### src/rtl/inverter.sv
// Registered two's-complement negation: R = ~A + 1 through an L-bit ripple-carry
// incrementer, one cycle of latency, with optional clamping of the most-negative operand.
module inverter #(
    parameter int L        = 4,
    parameter bit SATURATE = 1'b0
) (
    input  logic         clk,
    input  logic         rst,
    input  logic         in_valid,
    input  logic [L-1:0] A,
    output logic         out_valid,
    output logic [L-1:0] R,
    output logic         ovf
);

    logic [L-1:0] w_not;
    logic [L-1:0] w_carry;
    logic [L-1:0] w_sum;
    logic         w_ovf;
    logic [L-1:0] w_result;

    logic         r_valid;
    logic [L-1:0] r_result;
    logic         r_ovf;

    assign w_not      = ~A;
    assign w_carry[0] = 1'b1;

    // Carry out of the top bit is not needed, so the chain stops at bit L-1.
    for (genvar i = 0; i < L; i++) begin : g_ripple
        assign w_sum[i] = w_not[i] ^ w_carry[i];
        if (i < L - 1) begin : g_carry
            assign w_carry[i+1] = w_not[i] & w_carry[i];
        end
    end

    assign w_ovf = A[L-1] & ~(|A[L-2:0]);

    always_comb begin
        w_result = w_sum;
        if (SATURATE && w_ovf) begin
            w_result = {1'b0, {(L-1){1'b1}}};
        end
    end

    // NOTE: non-blocking assignments keep every register sampling pre-edge values.
    always_ff @(posedge clk) begin
        if (rst) begin
            r_valid  <= 1'b0;
            r_result <= '0;
            r_ovf    <= 1'b0;
        end else begin
            r_valid <= in_valid;
            if (in_valid) begin
                r_result <= w_result;
                r_ovf    <= w_ovf;
            end
        end
    end

    assign out_valid = r_valid;
    assign R         = r_result;
    assign ovf       = r_ovf;

endmodule

### config.mk
export PLATFORM = asap7
export DESIGN_NAME = inverter
export DESIGN_NICKNAME = d
export VERILOG_FILES = /design/src/rtl/inverter.sv
export SDC_FILE = /design/constraint.sdc
export NUM_CORES = 1
export LEC_CHECK = 0
export BUFFER_PORTS_ARGS = -buffer_cell BUFx2_ASAP7_75t_R
export CAP_MARGIN = 20
export CORE_AREA = 1 1 5.1 5.3
export CORNER = TC
export CTS_CLUSTER_SIZE = 28
export DETAILED_ROUTE_END_ITERATION = 10
export DIE_AREA = 0 0 6.1 6.3
export GPL_ROUTABILITY_DRIVEN = 0
export GPL_TIMING_DRIVEN = 0
export PLACE_DENSITY = 0.45
export SLEW_MARGIN = 20
export SYNTH_ARGS = -nofsm -noshare
export SYNTH_HDL_FRONTEND = slang
export SYNTH_SLANG_ARGS = --single-unit
### constraint.sdc
# times in ps, capacitances in fF
create_clock -name clk -period 200 [get_ports clk]
set_input_delay 40 -clock clk [delete_from_list [all_inputs] [get_ports clk]]
set_output_delay 40 -clock clk [all_outputs]
set_load 2 [all_outputs]
==> impl_results.md, run 1 <==
* Final Skew at 0 ps
* Clock sinks at 6
* Slowest stage cell, crit path: DFFHQNx1
* Die Wd at between 6 and 7 um
* Synth area leaders: DFFHQNx1 (44%), INVx1 (8.9%), NAND2x1 (8.9%), AO32x1 (5.9%), OA211x2 (5.9%)
* VDD IR-drop max at approximately 2.1 mV
* Die area at roughly 38 sq um
* Critical Path Fanout Max at 2
* Max-cap violations at 0
* Final hold violations at 0
* Setup bufs post-CTS at 0
* Simple-gate share of the synthesized area at 22.1%
* DRC Markers at 0
* Reg-to-Reg Start: ovf$_SDFFE_PP0P_
* Worst R2R Path Depth at 2
* Cells after synthesis at 32
* Core area at 16.4 sq um
* Register share of total power at between 40 and 50%
* GR Util All Layers at 2.56%
* M2 Wirelength at 24 um
* CP arrival at about 130 ps
* Crit path capture type: output pin
* Commonest non-fill, non-tap cells in the layout: BUFx2 (14), INVx1 (8), DFFHQNx1 (6)
* Crit-path max cell delay at around 56 ps
* Hold Path Origin: A[2]
* PD cells at about 14,000 nW/um^2
* Register area share after synthesis at roughly 44%
* Net Sw Frac at 25.3%
* Synth top area share at between 40% and 50%
* Biggest area consumer among synthesized cells: DFFHQNx1
* DP Wirelength at around 60 um
* Final min period at ~170 ps
* Initial core utilization at about 24%
* Relative slew margins at approximately nine tenths
* Max layer used: M5
* Fill count at roughly 110
* Post-Layout Cell Count at 76
* DIE HEIGHT at between 6 and 7 um
* Fin crit share at between 80 and 90%
* Hold Crit Depth at 3
* Final nets at 55
* Area Overhead vs Synth at 48.0%
* Vias at 306
* Register-to-Register Setup Slack at between 90 and 100 ps
* Netlist Area Pre-Place at approximately 4.0 sq um
* CP Class: reg2out
* DR WL/cell at slightly below 0.9 um
* Adder-cell share of the synthesized area at 0%
* Largest net degree at the start of global routing at 10
* Flops & latches, synth at 6
* Leak pwr at around 0.0043 uW
* Synth warn at 1
* Starting DRT DRC Count at 0
* Status: finished clean
* Commonest non-fill, non-tap cell in the layout: BUFx2
* Post-synthesis net count at 39
* Hold WC Path Type: in2reg
* CTS resizes at 0
* Critical Path RT at 160 ps
* Final setup fails at 0
* Routed WL at between 60 and 70 um
* Compound-gate portion of the synthesized area at roughly 18%
* Diodes inserted at 0
* Post-synthesis xor/xnor area fraction at 4.06%
* Vias per cell at ~4.0
* Avg Inst Size Synth at approximately 0.12 sq um
* Hold Buf Count CTS at 0
* Achievable clock frequency at about 6.0 GHz
* M4 wire length at approximately 9 um
* Clock transition at the registers of the reported paths at around 13 ps
* Placed cell count at between 70 and 80
* Clock Tree Buf Depth at 2
* Comb pwr share at between 10% and 20%
* Switching power at between 20 and 25 uW
* Share of cells above drive strength 1 at between 40 and 50%
* First-pass GRT wire length at approximately 120 um
* Worst path cell trace: INVx1 -> BUFx2
* Dominant combinational cell family by area after synthesis: simple AND/OR/NAND/NOR gates
* Grt total ovfl at 0
* CTS tree: built
* Max H-tree Level at 1
* Distinct cell type count after synthesis at 13
* WHS Endpoint: R[2]$_SDFFE_PP0P_
* Measured slew at the worst slew-check pin at roughly 33 ps
* Critical Path Source Type: register
* Root Buffer: BUFx2
* I/O Pins at 13
* Setup_tns at 0 ps
* Clock power frac at ~34%
* RSZ-0062 raised after global routing: false
* DR pass1 iterations at 1
* DR WL M3 at 27 um
* Vias in the first global route at a little over 300
* Reg2reg end: ovf$_SDFFE_PP0P_
* Cell row count at 15
* CTS Buf Count at 3
* Slew Limit Fails at 0
* IO buf count at 11
* Detail Route Antenna Nets at 0
* Pint at between 60 and 70 uW
* Latest clock arrival within the worst-skew pair at approximately 36 ps
## cell type report
type | instances | area (sq um) | area share, %
inverter | 8 | 0.350 | 5.99
sequential | 6 | 1.75 | 29.9
clock buffer | 3 | 0.219 | 3.74
multi-input combinational | 17 | 1.76 | 30.2
buffer | 1 | 0.0875 | 1.50
timing repair buffer | 11 | 0.802 | 13.7
tap | 30 | 0.875 | 15.0
## synthesized netlist by cell type
| library cell | count |
|---|---|
| INVx1 | 8 |
| DFFHQNx1 | 6 |
| NAND2x1 | 4 |
| AND2x2 | 2 |
| AO32x1 | 2 |
| NOR2x1 | 2 |
| OA211x2 | 2 |
| BUFx3 | 1 |
| OAI21x1 | 1 |
| OAI22x1 | 1 |
| OR2x2 | 1 |
| OR3x1 | 1 |
| XNOR2x2 | 1 |
## per-layer routing
| layer | track usage [%] | vias up |
|---|---|---|
| M6 | 0 | 0 |
| M4 | 2.29 | 11 |
| M7 | 0 | - |
| M5 | 2.18 | 0 |
| M1 | - | 129 |
| M2 | 4.91 | 148 |
| M3 | 3.66 | 18 |
## registers in the layout (all words and copies together), names as in the netlist
register	cells
ovf	1
out_valid	1
R	4
## per-stage QoR
| step | utilization (%) | total power (uW) | worst slack (ps) | area (sq um) | hold WS, ps |
|---|---|---|---|---|---|
| 2_1_floorplan | - | 49.0 | 60.4 | 3.95 | 57.8 |
| 3_3_place_gp | 34.3 | 54.5 | 34.2 | 5.63 | 67.9 |
| 3_5_place_dp | 34.3 | 54.7 | 33.5 | 5.63 | 68.8 |
| 4_1_cts | 35.6 | 81.7 | 32.6 | 5.85 | 38.9 |
| 5_1_grt | 35.6 | 83.8 | 28.7 | 5.85 | 39.6 |
| 6_report | 35.6 | 81.1 | 33.9 | 5.85 | 39.3 |
## power by group through the flow
stage / clock network (uW) / logic (uW) / registers (uW)
2_1_floorplan: 0 / 9.19 / 39.8
3_3_place_gp: 0 / 14.6 / 39.9
3_5_place_dp: 0 / 14.8 / 39.9
4_1_cts: 27.9 / 14.9 / 39.0
5_1_grt: 29.2 / 15.6 / 39.0
6_report: 27.4 / 14.7 / 39.0
## how the worst max path moves through the flow
| stage | startpoint | endpoint | slack (ps) | cells past startpoint |
|---|---|---|---|---|
| 2_1_floorplan | A[2] | R[3]$_SDFFE_PP0P_ | 60 | 3 |
| 3_3_place_gp | A[0] | R[3]$_SDFFE_PP0P_ | 34 | 4 |
| 3_5_place_dp | A[0] | R[3]$_SDFFE_PP0P_ | 33 | 4 |
| 4_1_cts | ovf$_SDFFE_PP0P_ | ovf | 33 | 2 |
| 5_1_grt | ovf$_SDFFE_PP0P_ | ovf | 29 | 2 |
| 6_report | ovf$_SDFFE_PP0P_ | ovf | 34 | 2 |
## worst max-delay path, delay by kind of cell (launching register included)
kind	cells	cell delay [ps]
flip-flops	1	56
buffers and inverters	2	34
## kinds of logic (layout without fill, tap and decap cells)
logic type	count (synthesis)	after routing
flops	6	6
simple gates	10	10
compound gates	6	6
xor+xnor	1	1
buf+inv	9	23
No activity file was read; power rests on OpenSTA's default activity.
==> run 2: changes to the inputs <==
- ABC_AREA: not set -> 1
- PLACE_DENSITY: 0.45 -> 0.48
- clock period: 200 -> 150 ps (I/O delays scaled with it)
==> run 2 against run 1 <==
Sequential power rose by 35%. Global-route usage fell by 0.17 points. Clock skew did not move. Critical endpoint is now R[2]. Non-clock buffer count rose by 1. Largest cell class unchanged. Combinational power rose by 78%. Design area rose by 6.7%. Hold slack got worse by 28 ps.
==> impl_results.md, run 2 <==
* Cell row count at 15 (unchanged)
* Die area at 38.4 sq um (unchanged)
* Routed WL at 65 um (was 68 um)
* Synth cell count leaders: DFFHQNx1 (6), INVx1 (6), AO21x1 (4), OA21x2 (4) (was INVx1 (8), DFFHQNx1 (6), NAND2x1 (4))
* DIE HEIGHT at 6.30 um (unchanged)
* M4 wire length at 11 um (was 9 um)
* Final setup fails at 0 (unchanged)
* Register-to-Register Setup Slack at 20 ps (was 95 ps)
* Distinct cell type count after synthesis at 11 (was 13)
* Register area share after synthesis at 42.6% (was 44.3%)
* IO buf count at 12 (was 11)
* Post-synthesis net count at 39 (unchanged)
* Cells after synthesis at 32 (unchanged)
* Biggest area consumer among synthesized cells: DFFHQNx1 (unchanged)
* Avg Inst Size Synth at 0.129 sq um (was 0.123 sq um)
* Critical Path Source Type: register (unchanged)
* Latest clock arrival within the worst-skew pair at 35 ps (was 36 ps)
* Post-place instance area at 5.86 sq um (was 5.63 sq um)
* DP Wirelength at 55.8 um (was 59.9 um)
* Hold Buf Count CTS at 0 (unchanged)
* Diodes inserted at 0 (unchanged)
* First-pass GRT wire length at 108 um (was 117 um)
* VDD IR-drop max at 3.55 mV (was 2.11 mV)
* Relative slew margins at 90.8% (was 89.6%)
* Slew Limit Fails at 0 (unchanged)
* Fin crit share at between 90 and 100%
* Cell area after layout at 6.24 sq um (was 5.85 sq um)
* CTS tree: built (unchanged)
* Hold Crit Depth at 2 (was 3)
* DR WL M3 at 23 um (was 27 um)
* Critical Path Fanout Max at 2 (unchanged)
* Final Skew at 0 ps (unchanged)
* Commonest non-fill, non-tap cells in the layout: BUFx2 (10), DFFHQNx1 (6), INVx1 (6), BUFx3 (6) (was BUFx2 (14), INVx1 (8), DFFHQNx1 (6))
* Final min period at roughly 150 ps
* Max layer used: M5 (unchanged)
* Achievable clock frequency at about 6.7 GHz
* CP arrival at 119 ps (was 126 ps)
* Largest net degree at the start of global routing at 8 (was 10)
* M2 Wirelength at 23 um (was 24 um)
* Worst Slack Setup Final at 1.12 ps (was 33.9 ps)
* Netlist Area Pre-Place at 4.11 sq um (was 3.95 sq um)
* Final hold violations at 0 (unchanged)
* CTS Buf Count at 3 (unchanged)
* RSZ-0062 raised after global routing: true (was false)
* CP Class: reg2out (unchanged)
* Initial core utilization at 25.1% (was 24.1%)
* Reg2reg end: R[1]$_SDFFE_PP0P_ (was ovf$_SDFFE_PP0P_)
* DRC Markers at 0 (unchanged)
* Vias at 294 (was 306)
* Starting DRT DRC Count at 0 (unchanged)
* Max H-tree Level at 1 (unchanged)
* Pre-CTS setup slack at 19.5 ps (was 33.5 ps)
* Hold Path Origin: in_valid (was A[2])
* Reg-to-Reg Start: R[1]$_SDFFE_PP0P_ (was ovf$_SDFFE_PP0P_)
* Clock transition at the registers of the reported paths at 12 ps (was 13 ps)
* Asr flop ratio synth at 0% (unchanged)
* PD cells at 18,400 nW/um^2 (was 13,900 nW/um^2)
* Worst R2R Path Depth at 4 (was 2)
* Launch point of the worst path: R[2]$_SDFFE_PP0P_ (was ovf$_SDFFE_PP0P_)
* Die Wd at 6.10 um (unchanged)
* Synth top area share at 42.6% (was 44.3%)
* Core area at 16.4 sq um (unchanged)
* GR Util All Layers at 2.39% (was 2.56%)
* Status: finished clean (unchanged)
* Detail Route Antenna Nets at 0 (unchanged)
* Crit path capture type: output pin (unchanged)
* Share of cells above drive strength 1 at 52.1% (was 45.7%)
* Area Overhead vs Synth at 51.8% (was 48.0%)
* I/O Pins at 13 (unchanged)
* Max FFs per register at 4 (unchanged)
* Clock sinks at 6 (unchanged)
* Max-cap violations at 0 (unchanged)
* Leak pwr at 0.00459 uW (was 0.00427 uW)
* Post-synth top flop: DFFHQNx1 (unchanged)
* Clock Tree Buf Depth at 2 (unchanged)
* Final nets at 57 (was 55)
* DR WL/cell at 0.833 um (was 0.895 um)
* Grt total ovfl at 0 (unchanged)
* DR pass1 iterations at 1 (unchanged)
* Critical Path RT at 120 ps (was 160 ps)
* Vias in the first global route at 291 (was 306)
* Measured slew at the worst slew-check pin at 29.6 ps (was 33.3 ps)
* Synth area leaders: DFFHQNx1 (43%), OA21x2 (9.9%), AO21x1 (8.5%), AOI21x1 (8.5%), INVx1 (6.4%) (was DFFHQNx1 (44%), INVx1 (8.9%), NAND2x1 (8.9%), AO32x1 (5.9%), OA211x2 (5.9%))
* Synth warn at 1 (unchanged)
* Root Buffer: BUFx2 (unchanged)
* Vias per cell at 3.77 (was 4.03)
* WHS Endpoint: R[2]$_SDFFE_PP0P_ (unchanged)
* Commonest non-fill, non-tap cell in the layout: BUFx2 (unchanged)
* Flops & latches, synth at 6 (unchanged)
* Hold WC Path Type: in2reg (unchanged)
## run 2: changes by cell type in the layout (fill, tap and decap cells not counted), sizes merged, moves of 3 or more
cell / change
AOI21: +3
NAND2: -4
OA21: +4
AO21: +4
## run 2: layout make-up
cell class / count / area (sq um)
fillers: 103 / 10.2
clock buffers: 3 / 0.219
repair buffers: 13 / 1.04
multi-input cells: 17 / 1.92
well taps: 30 / 0.875
flip-flops and latches: 6 / 1.75
inverters: 9 / 0.437
## run 2: per-stage QoR
stage / std cells / total power, uW / TNS [ps] / util (%) / hold WS (ps)
6_report: 78 / 115 / 0 / 38.0 / 10.8
5_1_grt: 78 / 119 / -9.85 / 38.0 / 9.92
4_1_cts: 77 / 115 / 0 / 37.4 / 10.6
3_5_place_dp: 74 / 78.0 / 0 / 35.7 / 49.7
3_3_place_gp: 74 / 78.2 / 0 / 35.7 / 50.2
2_1_floorplan: 32 / 68.1 / 0 / - / 26.5
## run 2: worst max path at each step
stage	cells after the start	endpoint
4_1_cts	2	R[0]
6_report	2	R[2]
3_3_place_gp	4	R[3]$_SDFFE_PP0P_
5_1_grt	2	ovf
3_5_place_dp	4	R[3]$_SDFFE_PP0P_
2_1_floorplan	3	R[0]$_SDFFE_PP0P_
## run 2: repair_timing
action / 4_1_cts / 5_1_grt
setup buffers: 0 / 1
setup endpoints to repair: 4 / 5
gates resized for setup: 4 / 1
## run 2: worst max-delay path, stage by stage, from the launching register on
cell      delay [ps]
DFFHQNx1          52
INVx1             12
BUFx3             19
## run 2: routing by layer
layer,GRT usage (%),vias to the layer above
M7,0,-
M4,2.06,9
M6,0,0
M1,-,130
M2,4.41,138
M3,3.17,17
M5,2.61,0
## run 2: report_power, final
group,internal [uW],total (uW),switching [uW]
clock,20.3,36.3,16.1
combinational,13.6,26.1,12.5
sequential,51.0,52.5,1.49
## run 2: cell families (layout without fill, tap and decap cells)
logic type	after synthesis	in the layout	synth area share, %
compound gates	11	11	27.0
buf+inv	9	25	10.6
simple gates	4	4	11.7
xor+xnor	2	2	8.16
flops	6	6	42.6
==> run 3: changes to the inputs <==
==> constraint.sdc (replaced) <==
# times in ps, capacitances in fF
create_clock -name clk -period 150 [get_ports clk]
set_input_delay 7.5 -clock clk [delete_from_list [all_inputs] [get_ports clk]]
set_output_delay 7.5 -clock clk [all_outputs]
set_load 2 [all_outputs]
==> run 3 against run 2 <==
Routed wire length down 3.1%. Hold slack worse by 11 ps. Clock power barely moved. Clock skew did not move. Design area decreased by 0.23%. Worst setup slack improved by 21 ps. Sequential cell count stayed put. Critical endpoint unchanged.
==> impl_results.md, run 3 (synthesis results as in run 2) <==
* Status: finished clean (unchanged)
* Max FFs per register at 4 (unchanged)
* DRC Markers at 0 (unchanged)
* Fin crit share at 85.4% (was 99.3%)
* Register share of total power at 46.2% (was 45.7%)
* Final hold violations at 0 (unchanged)
* Setup_tns at 0 ps (unchanged)
* Hold Path Origin: A[3] (was in_valid)
* Worst path cell trace: INVx1 -> BUFx2 (was INVx1 -> BUFx3)
* Initial core utilization at 25.1% (unchanged)
* DR pass1 iterations at 2 (was 1)
* Critical Path Source Type: register (unchanged)
* Pre-CTS setup slack at 30.9 ps (was 19.5 ps)
* Clock sinks at 6 (unchanged)
* Core area at 16.4 sq um (unchanged)
* DP Wirelength at 55.8 um (unchanged)
* Worst Slack Setup Final at 22.0 ps (was 1.12 ps)
* Largest net degree at the start of global routing at 8 (unchanged)
* Crit path max-delay family: flip-flops (unchanged)
* PD cells at 18,300 nW/um^2 (was 18,400 nW/um^2)
* Setup bufs post-CTS at 0 (unchanged)
* Max-cap violations at 0 (unchanged)
* M4 wire length at 11 um (unchanged)
* Starting DRT DRC Count at 4 (was 0)
* GR Util All Layers at 2.39% (unchanged)
* Routed WL at 63 um (was 65 um)
* Worst R2R Path Depth at 3 (was 4)
* Vias in the first global route at 301 (was 291)
* Root Buffer: BUFx2 (unchanged)
* Measured slew at the worst slew-check pin at 28.7 ps (was 29.6 ps)
* Power Total at 114 uW (was 115 uW)
* CP arrival at 121 ps (was 119 ps)
* Commonest non-fill, non-tap cell in the layout: BUFx2 (unchanged)
* Critical Path Fanout Max at 2 (unchanged)
* Detail Route Antenna Nets at 0 (unchanged)
* WHS Endpoint: R[3]$_SDFFE_PP0P_ (was R[2]$_SDFFE_PP0P_)
* DR WL M3 at 22 um (was 23 um)
* Slowest stage cell, crit path: DFFHQNx1 (unchanged)
* Cell row count at 15 (unchanged)
* Clock power frac at 31.8% (was 31.6%)
* Pint at 83.8 uW (was 84.9 uW)
* Vias at 290 (was 294)
* First-pass GRT wire length at 109 um (was 108 um)
* Clock Tree Buf Depth at 2 (unchanged)
* Clock transition at the registers of the reported paths at 12 ps (about the same)
* Relative slew margins at 91.0% (was 90.8%)
* M2 Wirelength at 22 um (was 23 um)
* Reg2reg end: R[1]$_SDFFE_PP0P_ (unchanged)
* Hold Crit Depth at 3 (was 2)
* Final hold slack at 0.0556 ps (was 10.8 ps)
* CTS tree: built (unchanged)
* Commonest non-fill, non-tap cells in the layout: BUFx2 (17), DFFHQNx1 (6), INVx1 (6) (was BUFx2 (10), DFFHQNx1 (6), INVx1 (6), BUFx3 (6))
* Reg-to-Reg Start: R[1]$_SDFFE_PP0P_ (unchanged)
* Final Skew at 0 ps (unchanged)
* Die area at 38.4 sq um (unchanged)
* Final nets at 58 (was 57)
* CP Buf/Inv Count at 2 (unchanged)
* DR WL/cell at 0.797 um (was 0.833 um)
* Slew Limit Fails at 0 (unchanged)
* Register-to-Register Setup Slack at 35 ps (was 20 ps)
* DIE HEIGHT at 6.30 um (unchanged)
* CP Class: reg2out (unchanged)
* RSZ-0062 raised after global routing: false (was true)
* Vias per cell at 3.67 (was 3.77)
* Die Wd at 6.10 um (unchanged)
* Final min period at 128 ps (was 149 ps)
* Diodes inserted at 0 (unchanged)
* Final setup fails at 0 (unchanged)
* Crit path capture type: output pin (unchanged)
* VDD IR-drop max at 3.52 mV (was 3.55 mV)
* Achievable clock frequency at 7.81 GHz (was 6.72 GHz)
* Leak pwr at 0.00437 uW (was 0.00459 uW)
* IO buf count at 12 (unchanged)
* Share of cells above drive strength 1 at 53.1% (was 52.1%)
* Max H-tree Level at 1 (unchanged)
* Critical Path RT at 143 ps (was 120 ps)
* Net Sw Frac at 26.3% (was 26.2%)
* Area Overhead vs Synth at 51.4% (was 51.8%)
* CTS Buf Count at 3 (unchanged)
* I/O Pins at 13 (unchanged)
* Crit-path max cell delay at 52 ps (about the same)
* Hold WC Path Type: in2reg (unchanged)
* Latest clock arrival within the worst-skew pair at 35 ps (about the same)
* Comb pwr share at 21.9% (was 22.7%)
* Grt total ovfl at 0 (unchanged)
* Switching power at 29.8 uW (was 30.1 uW)
run 3: changes by cell type in the layout (fill, tap and decap cells not counted), sizes merged:
cell  change
BUF       +1
run 3: repair_timing:
| action | 4_1_cts | 5_1_grt |
|---|---|---|
| resized for setup | 0 | 0 |
| endpoints found under the hold margin | 2 | 0 |
| hold buffers | 2 | 0 |
run 3: area by class of cell:
type,instances,area [sq um]
timing repair buffer,14,1.02
clock buffer,3,0.219
tap,30,0.875
inverter,9,0.437
multi-input combinational,17,1.92
fill,102,10.2
sequential,6,1.75
run 3: power by group through the flow:
stage                     Clock, uW  Sequential (uW)  Combinational (uW)
after floorplan                   0             53.6                14.5
after global routing           38.7             52.6                26.2
after global placement            0             53.6                24.5
after CTS                      36.9             52.5                25.4
final                          36.2             52.5                24.9
after detailed placement          0             53.7                24.4
run 3: metrics by stage:
stage               util [%]  cells  area [sq um]
floorplan                  -     32          4.11
global placement        35.7     74          5.86
detailed placement      35.7     74          5.86
CTS                     38.0     79          6.23
global route            38.0     79          6.23
finish                  38.0     79          6.23
run 3: worst register-to-register path: stages, from the launching register on:
cell      delay (ps)
DFFHQNx1          51
INVx2             11
OA21x2            21
OA21x2            21
run 3: metal layers:
layer | part of all wire, % | vias up | GRT usage [%]
M7 | 0 | - | 0
M6 | 0 | 0 | 0
M5 | 9.5 | 0 | 2.61
M4 | 17 | 8 | 2.29
M3 | 35 | 16 | 3.17
M2 | 35 | 134 | 4.21
M1 | - | 132 | -
run 3: worst max-delay path by stage:
stage / from / cells after the start / slack, ps / end
detailed placement: R[1]$_SDFFE_PP0P_ / 3 / 31 / R[1]$_SDFFE_PP0P_
CTS: R[2]$_SDFFE_PP0P_ / 2 / 21 / R[2]
global route: ovf$_SDFFE_PP0P_ / 2 / 17 / ovf
floorplan: R[0]$_SDFFE_PP0P_ / 3 / 28 / R[0]$_SDFFE_PP0P_
global placement: R[1]$_SDFFE_PP0P_ / 3 / 30 / R[1]$_SDFFE_PP0P_
finish: R[2]$_SDFFE_PP0P_ / 2 / 22 / R[2]
